--- config.mk ---
export PLATFORM = asap7
export DESIGN_NAME = instr_fetch_unit
export DESIGN_NICKNAME = d
export VERILOG_FILES = /design/src/rtl/instr_fetch_unit_pkg.sv /design/src/rtl/instr_fetch_unit_ifid_reg.sv /design/src/rtl/instr_fetch_unit.sv
export SDC_FILE = /design/constraint.sdc
export NUM_CORES = 1
export LEC_CHECK = 0
export ABC_AREA = 1
export BUFFER_PORTS_ARGS = -buffer_cell BUFx4_ASAP7_75t_R
export CORE_MARGIN = 1
export CORE_UTILIZATION = 50
export CORNER = BC
export DETAILED_ROUTE_END_ITERATION = 16
export HOLD_SLACK_MARGIN = 10.0
export PLACE_DENSITY = 0.74
export SLEW_MARGIN = 20
export SYNTH_ARGS = -nofsm -noshare
export SYNTH_HDL_FRONTEND = slang
export SYNTH_SLANG_ARGS = --single-unit
--- constraint.sdc ---
# times in ps, capacitances in fF
create_clock -name clk_i -period 215 [get_ports clk_i]
set_input_delay 43 -clock clk_i [delete_from_list [all_inputs] [get_ports clk_i]]
set_output_delay 43 -clock clk_i [all_outputs]
set_load 0.5 [all_outputs]
--- src/rtl/instr_fetch_unit_pkg.sv ---
// Shared types and constants for the instruction fetch unit.
// Holds FSM encoding, IF/ID bundle layout and fetch constants.
package instr_fetch_unit_pkg;

   typedef enum logic [1:0] {
      S_IDLE  = 2'd0,
      S_FETCH = 2'd1,
      S_HOLD  = 2'd2
   } state_t;

   typedef struct packed {
      logic [31:0] pc;
      logic [31:0] instr;
      logic        valid;
   } if_id_t;

   localparam logic [31:0] NOP_INSTR_DEF = 32'h0000_0000;
   localparam logic [31:0] PC_INCR       = 32'd4;

   function automatic if_id_t ifid_bubble(input logic [31:0] nop);
      if_id_t b;
      b.pc    = '0;
      b.instr = nop;
      b.valid = 1'b0;
      return b;
   endfunction

endpackage

--- src/rtl/instr_fetch_unit_ifid_reg.sv ---
// IF/ID pipeline latch: 32+32+1 bits, load enable, synchronous clear.
// Clear wins over load so a flush can never be overwritten by a fetch.
module ifid_reg
   import instr_fetch_unit_pkg::*;
#(
   parameter logic [31:0] NOP_INSTR = NOP_INSTR_DEF
) (
   input  logic   clk,
   input  logic   rst,
   input  logic   clr,
   input  logic   load,
   input  if_id_t d,
   output if_id_t q
);

   always_ff @(posedge clk) begin
      if (rst || clr) begin
         q <= ifid_bubble(NOP_INSTR);
      end else if (load) begin
         q <= d;
      end
   end

endmodule

--- src/rtl/instr_fetch_unit.sv ---
// Instruction fetch stage: drives imem, feeds IF/ID, handles
// decode stalls through a one-entry hold buffer and branch flushes.
module instr_fetch_unit
   import instr_fetch_unit_pkg::*;
#(
   parameter logic [31:0] NOP_INSTR = NOP_INSTR_DEF
) (
   input  logic        clk_i,
   input  logic        rst_i,
   input  logic        start_i,
   input  logic [31:0] pc_i,
   output logic        pc_stall_o,
   output logic        imem_req_o,
   output logic [31:0] imem_addr_o,
   input  logic        imem_ack_i,
   input  logic [31:0] imem_data_i,
   input  logic        stall_i,
   input  logic        flush_i,
   output logic [31:0] ifid_pc_o,
   output logic [31:0] ifid_instr_o,
   output logic        ifid_valid_o
);

   state_t      state;
   if_id_t      hold;
   if_id_t      ifid_d;
   if_id_t      ifid_q;
   logic        ifid_load;
   logic        ifid_clr;
   logic [31:0] pc_next;

   assign pc_next = pc_i + PC_INCR;

   // Handshake outputs stay combinational so a same-cycle ack
   // releases the PC immediately and sustains one fetch per clock.
   always_comb begin
      imem_req_o   = 1'b0;
      imem_addr_o  = pc_i;
      pc_stall_o   = 1'b1;
      ifid_load    = 1'b0;
      ifid_clr     = 1'b0;
      ifid_d.pc    = pc_next;
      ifid_d.instr = imem_data_i;
      ifid_d.valid = 1'b1;
      if (!rst_i) begin
         unique case (state)
            S_IDLE: begin
               pc_stall_o = 1'b1;
            end
            S_FETCH: begin
               if (!start_i) begin
                  pc_stall_o = 1'b1;
               end else if (flush_i) begin
                  pc_stall_o = 1'b0;
                  ifid_clr   = 1'b1;
               end else begin
                  imem_req_o = 1'b1;
                  pc_stall_o = !imem_ack_i;
                  ifid_load  = imem_ack_i && !stall_i;
               end
            end
            S_HOLD: begin
               if (!start_i) begin
                  pc_stall_o = 1'b1;
               end else if (flush_i) begin
                  pc_stall_o = 1'b0;
                  ifid_clr   = 1'b1;
               end else begin
                  ifid_load = !stall_i;
                  ifid_d    = hold;
               end
            end
            default: begin
               pc_stall_o = 1'b1;
            end
         endcase
      end
   end

   always_ff @(posedge clk_i) begin
      if (rst_i) begin
         state <= S_IDLE;
         hold  <= '0;
      end else begin
         unique case (state)
            S_IDLE: begin
               if (start_i) state <= S_FETCH;
            end
            S_FETCH: begin
               if (!start_i) begin
                  state <= S_IDLE;
                  hold  <= '0;
               end else if (flush_i) begin
                  state <= S_FETCH;
                  hold  <= '0;
               end else if (imem_ack_i && stall_i) begin
                  state <= S_HOLD;
                  hold  <= ifid_d;
               end
            end
            S_HOLD: begin
               if (!start_i) begin
                  state <= S_IDLE;
                  hold  <= '0;
               end else if (flush_i || !stall_i) begin
                  state <= S_FETCH;
                  hold  <= '0;
               end
            end
            default: begin
               state <= S_IDLE;
               hold  <= '0;
            end
         endcase
      end
   end

   ifid_reg #(
      .NOP_INSTR (NOP_INSTR)
   ) u_ifid (
      .clk  (clk_i),
      .rst  (rst_i),
      .clr  (ifid_clr),
      .load (ifid_load),
      .d    (ifid_d),
      .q    (ifid_q)
   );

   assign ifid_pc_o    = ifid_q.pc;
   assign ifid_instr_o = ifid_q.instr;
   assign ifid_valid_o = ifid_q.valid;

endmodule

==> metrics.yaml, run 1 <==
num-nets-final: 1254
grt_max_degree: 34
synth_area_um2: 121
numCtsBuffers: 17
outcome: "complete, but fails checks"
worstHoldStart: "imem_data_i[22]"
ant_nets: 0
wire_per_inst_um: 1.92
h-tree-depth: 4
layout-drive-gt1-share: 0.383
dp_cells: 1276
clock_latency_ps: 63
final_common_cell: "BUFx4"
netlist_instances: 1045
violations: "negative setup slack"
cp_data_arrival_time_ps: 195
synth_fp_nets: 1115
dp_hpwl_um: 1890
max_slew_margin: 0.647
final_cells: 1311
synth_compound_gate_area_share: 0.329
tritoncts: "done"
final_util: 0.609
timing.final.crit_share: 1.11
worstHoldPathType: "input pin to register"
route.m4.wl_um: 240
critical_path.max_stage_delay_ps: 43
dr.pass1.iters: 3
avgSynthCellArea_um2: 0.116
cts_hold_buf: 0
cp-start-kind: "register"
synth_comb_area_leader: "compound AO/OA/AOI/OAI gates"
grt_usage: 0.101
grt_pass1_wl_um: 4030
place_congestion: 0.548
area_growth_pct: 19.8
regArea_um2: 38.5
tns_ps: -31.1
wl_m2_um: 943
leakage_nw: 100
clockBufferDepth: 2
crit_fanout: 3
crit_type: "register to output pin"
fin_worst_skew_ps: 5.05
start_util: 0.508
dieHeight_um: 17.6
seq_area_frac_synth: 0.318
synth-xor-area-share: 0.0120
cap_violations: 0
final_max_slew_viol_count: 0
wirelength_um: 2510
max-vdd-ir-drop_uv: 6720
crit_chain: "INVx2 > NAND2x1 > INVx2 > OA211x2 > AO21x1 > NAND2x1 > BUFx4f"
io_pins: 169
synth_simple_gate_area_share: 0.214
slowest_stage: "DFFHQNx1"
clock-sinks: 132
clockRootBuffer: "BUFx4"
synth_seq_cells: 132
vias: 8772
end_kind: "output pin"
setup_slack_ps: -23.1
port_buffers: 168
reg2reg_from: "state[0]"
diodes: 0
rsz0062_at_grt: "true"
vias_per_cell: 6.69
max_freq_mhz: 4200
wl_m3_um: 1240
grt_pass1_vias: 8386
ys_warn_count: 1
setup_viol: 2
p_per_area_mw_per_mm2: 15400
path_clk_slew_ps: 13
hold_violations: 0
drc: 0
final_cell_mix: "BUFx4, INVx1, DFFHQNx1"
post-route-min-period_ps: 238
fp.dieW_um: 17.6
std_cell_rows: 57
core_area_um2: 239
drt_iter0_markers: 86
dieArea_um2: 309
synth.distinct_cells: 31
synthAdderAreaFrac: 0
grt_overflow: 0
worstMarginPinSlew_ps: 113
startpoint: "state[0]"
cp.required_ps: 172
multi_input_area_um2: 67.5
nFillCells: 1291
power breakdown:
part | switching (W) | internal (W) | total, W
sequential | 0.00000252 | 0.000939 | 0.000942
combinational | 0.000162 | 0.000128 | 0.000291
clock | 0.000430 | 0.000576 | 0.00101
path summary, 6_finish.rpt:
path	endpoint	slack (ps)	cells after the start
worst max register to register	hold[35]	7	11
worst max-delay path	pc_stall_o	-23	7
worst min register to register	hold[5]	43	3
worst min-delay path	hold[23]	15	4
cell families (layout without fill, tap and decap cells):
| family | after synthesis | count (layout) |
|---|---|---|
| AO/OA/AOI/OAI | 363 | 363 |
| XOR/XNOR | 9 | 9 |
| buffers and inverters | 267 | 419 |
| flip-flops | 132 | 132 |
| AND/OR/NAND/NOR | 274 | 274 |
timing repair:
item / CTS / global route
pin swaps: 1 / 1
endpoints found under the setup margin: 2 / 3
setup buffers: 3 / 1
resized for setup: 2 / 0
flip-flops by register name (all words and copies together), names as in the netlist:
signal and flops:
hold 65, state 2, u_ifid.q 65
synthesized netlist by cell type, drive strengths merged:
cell type,number,area share
NAND3,16,0.021
OAI22,1,0.0012
AO22,2,0.0022
XNOR2,5,0.0066
BUF,96,0.065
AND5,1,0.00096
NOR2,69,0.053
NAND2,112,0.084
AND2,68,0.049
AO21,46,0.033
OA21,104,0.088
AOI21,93,0.090
XOR2,4,0.0054
OR3,1,0.00072
OA31,3,0.0054
OR2,1,0.00072
OR4,2,0.0017
DFFHQN,132,0.32
INV,171,0.062
OA211,4,0.0039
AND3,4,0.0029
OAI21,110,0.11
critical path, delay by kind of cell (launching register included):
kind                   cells  cell delay [ps]
flip-flops                 1               43
AND/OR/NAND/NOR            2               19
buffers and inverters      3               28
AO/OA/AOI/OAI              2               42
per-layer routing:
metal,GRT usage,vias to the layer above,share of wire
M7,0,-,0
M6,0,0,0
M5,0.0252,0,0.033
M4,0.0344,104,0.096
M3,0.210,403,0.49
M2,0.223,4709,0.38
M1,-,3556,-
per-stage QoR:
stage                     area [µm²]  total power, W  worst slack (ps)  hold WS [ps]
after global placement           139         0.00126              5.15          42.3
after global routing             145         0.00229             -30.0          13.4
after floorplan                  121         0.00116              23.2          41.7
after detailed placement         139         0.00126              3.57          42.8
after CTS                        145         0.00225             -24.4          12.8
final                            145         0.00224             -23.1          15.3
final cells by class:
cell class | instances | area share
clock inverters | 12 | 0.0105
well taps | 114 | 0.0229
inverters | 171 | 0.0521
clock buffers | 20 | 0.0283
repair buffers | 216 | 0.156
multi-input cells | 646 | 0.465
flip-flops and latches | 132 | 0.265
(Power assumes the default switching activity.)
==> run 2: changes to the inputs <==
ABC_AREA = 0   (was 1)
PLACE_DENSITY = 0.75   (was 0.74)
==> run 2 against run 1 <==
The flow now finishes without violations. Design area shrank 9.1%. First-iteration DRC count grew 92%. Critical path depth fell by 3. Synthesized cell count down 25%. Sequential share of layout area increased by 2.6 points. Area after synthesis fell by 14%. Cell count down 18%. Via count is 12% lower. Combinational power fell by 14%.
==> metrics.yaml, run 2 <==
start_util: 0.507  # was 0.508
fp.dieW_um: 16.4  # was 17.6 µm
final_common_cell: "BUFx4"  # unchanged
layout-drive-gt1-share: 0.475  # was 0.383
setup_viol: 0  # was 2
drc: 0  # unchanged
cp.required_ps: 172  # about the same
place_congestion: 0.552  # was 0.548
avgSynthCellArea_um2: 0.133  # was 0.116 µm²
clock_latency_ps: 61  # was 63 ps
power_frac_clock: 0.497  # was 0.449
switching_share: 0.232  # was 0.266
port_buffers: 168  # unchanged
fin_worst_skew_ps: 3.12  # was 5.05 ps
power.net_switching_w: 0.000551  # was 0.000594 W
m4_usage: 0.0380  # was 0.0344
synth_top_area_share: 0.369  # was 0.318
vias: 7734  # was 8772
dieHeight_um: 16.4  # was 17.6 µm
dr.pass1.iters: 4  # was 3
grt_pass1_vias: 7349  # was 8386
tritoncts: "done"  # unchanged
area_growth_pct: 26.6  # was 19.8%
wirelength_um: 2210  # was 2510 µm
std_cell_rows: 53  # was 57
numCtsBuffers: 17  # unchanged
end_kind: "output pin"  # unchanged
worstMarginPinSlew_ps: 91.7  # was 113 ps
grt.m2_usage: 0.246  # was 0.223
reg2reg_from: "state[0]"  # unchanged
grt_pass1_wl_um: 3580  # was 4030 µm
final_max_slew_viol_count: 0  # unchanged
use_m3: 0.191  # was 0.210
clockBufferDepth: 2  # unchanged
dp_cells: 1038  # was 1276
stdcell_area_um2: 132  # was 145 µm²
grt_usage: 0.102  # was 0.101
vias_per_cell: 7.18  # was 6.69
path_clk_slew_ps: 12  # was 13 ps
tns_ps: 0  # was -31.1 ps
outcome: "finished clean"  # was complete, but fails checks
synth_area_leaders: "DFFHQNx1, AOI211x1, OA211x2, BUFx2, OA22x2"  # was DFFHQNx1, OAI21x1, AOI21x1, OA21x2, NAND2x1
max_slew_margin: 0.713  # was 0.647
drt_iter0_markers: 165  # was 86
yosysTopAreaCell: "DFFHQNx1"  # unchanged
reg2reg_to: "u_ifid.q[8]"  # was hold[35]
grt_overflow: 0  # unchanged
synth_common_cells: "DFFHQNx1, INVx1, BUFx2"  # was INVx1, DFFHQNx1, OAI21x1
h-tree-depth: 4  # unchanged
num-nets-final: 1028  # was 1254
synth_seq_cells: 132  # unchanged
top_regs: "hold: 65 flops, u_ifid.q: 65 flops, state: 2 flops"  # unchanged
synth_fp_nets: 853  # was 1115
ys.flop_type: "DFFHQNx1"  # unchanged
crit_fanout: 4  # was 3
comb_power_share: 0.106  # was 0.130
async_flop_share: 0  # unchanged
final_cell_mix: "BUFx4, DFFHQNx1, INVx1"  # was BUFx4, INVx1, DFFHQNx1
rsz0062_at_grt: "true"  # unchanged
timing.final.crit_share: 0.993  # was 1.11
nFillCells: 1065  # was 1291
whs_endpoint: "hold[2]"  # was hold[23]
clock-sinks: 132  # unchanged
power_frac_seq: 0.397  # was 0.421
dpl-instance-area_um2: 125  # was 139 µm²
cp_data_arrival_time_ps: 171  # was 195 ps
hold_violations: 0  # unchanged
diodes: 0  # unchanged
whs_path_depth: 4  # unchanged
multi_input_area_um2: 54.5  # was 67.5 µm²
ys_warn_count: 1  # unchanged
core_area_um2: 206  # was 239 µm²
grt_max_degree: 38  # was 34
dp_hpwl_um: 1640  # was 1890 µm
cp-start-kind: "register"  # unchanged
dieArea_um2: 270  # was 309 µm²
worstHoldPathType: "input pin to register"  # unchanged
final_cells: 1077  # was 1311
reg2regPathDepth: 6  # was 11
synth_most_common_cell: "DFFHQNx1"  # was INVx1
wire_per_inst_um: 2.05  # was 1.92 µm
max_freq_mhz: 4680  # was 4200 MHz
regToRegSetupSlack_ps: 9  # was 7 ps
hold_ws_ps: 13.7  # was 15.3 ps
cap_violations: 0  # unchanged
max-vdd-ir-drop_uv: 8240  # was 6720 µV
crit_type: "register to output pin"  # unchanged
ant_nets: 0  # unchanged
synth_area_um2: 104  # was 121 µm²
io_pins: 169  # unchanged
synth.distinct_cells: 40  # was 31
seq_area_frac_synth: 0.369  # was 0.318
clockRootBuffer: "BUFx4"  # unchanged
internal_power_w: 0.00182  # was 0.00164 W
grt_busiest_layer: "M2"  # unchanged
regArea_um2: 38.5  # about the same
p_per_area_mw_per_mm2: 18000  # was 15400 mW/mm²
worstHoldStart: "imem_data_i[1]"  # was imem_data_i[22]
post-route-min-period_ps: 214  # was 238 ps
netlist_instances: 783  # was 1045
leakage_nw: 89.1  # was 100 nW
-- run 2: cell types whose count changed in the layout (fill, tap and decap cells not counted), sizes merged, moves of 27 or more --
cell / delta
AND2: -32
AND4: +27
AO21: -27
AOI21: -78
AOI211: +41
BUF: +32
INV: -80
NAND2: -60
OA21: -75
OA211: +43
OA22: +34
OAI21: -109
-- run 2: how the worst max path moves through the flow --
stage	from	to	slack, ps	depth (start not counted)
finish	state[0]	pc_stall_o	1	4
detailed placement	start_i	u_ifid.q[42]	0.1	7
global placement	pc_i[7]	hold[46]	2	8
CTS	state[1]	pc_stall_o	-9	4
global route	state[0]	pc_stall_o	-7	4
floorplan	pc_i[2]	hold[51]	17	7
-- run 2: stage by stage --
step                      total power [W]   util  setup slack (ps)
after floorplan                   0.00111      -              16.9
after global placement            0.00122  0.607              2.00
after detailed placement          0.00122  0.607             0.110
after CTS                         0.00238  0.641             -9.29
after global routing              0.00242  0.642             -6.56
final                             0.00237  0.642              1.44
-- run 2: kinds of logic after synthesis --
| kind of cell | count (synthesis) | share of synthesized area |
|---|---|---|
| compound gates | 229 | 0.294 |
| xor+xnor | 15 | 0.0231 |
| simple gates | 224 | 0.206 |
| buf+inv | 183 | 0.108 |
| flops | 132 | 0.369 |
-- run 2: critical path, stage by stage (launching register included) --
cell	delay [ps]
DFFHQNx1	48
BUFx3	20
AND3x1	19
OAI21x1	8
BUFx4f	13
-- run 2: cell type report --
type | instances | area share
multi-input cells | 468 | 0.413
flip-flops and latches | 132 | 0.292
repair buffers | 244 | 0.189
clock buffers | 24 | 0.0413
inverters | 95 | 0.0318
well taps | 106 | 0.0234
clock inverters | 8 | 0.00939
-- run 2: layer usage --
| layer | up-vias | wire (µm) | share of wire |
|---|---|---|---|
| M3 | 447 | 1030 | 0.46 |
| M1 | 3075 | - | - |
| M7 | - | 0 | 0 |
| M4 | 85 | 238 | 0.11 |
| M2 | 4127 | 874 | 0.40 |
| M6 | 0 | 0 | 0 |
| M5 | 0 | 71 | 0.032 |
-- run 2: power by group through the flow --
stage                     logic (W)  clock network [W]  registers (W)
after floorplan            0.000140                  0       0.000970
after global placement     0.000248                  0       0.000971
after detailed placement   0.000248                  0       0.000971
after CTS                  0.000250            0.00119       0.000943
after global routing       0.000261            0.00122       0.000942
final                      0.000250            0.00118       0.000942
-- run 2: what timing repair did --
| item | 4_1_cts | 5_1_grt |
|---|---|---|
| hold buffers | 2 | 0 |
| endpoints found under the setup margin | 2 | 2 |
| resized for setup | 2 | 0 |
| setup buffers | 2 | 3 |
| endpoints found under the hold margin | 1 | 0 |
| pin swaps | 1 | 1 |
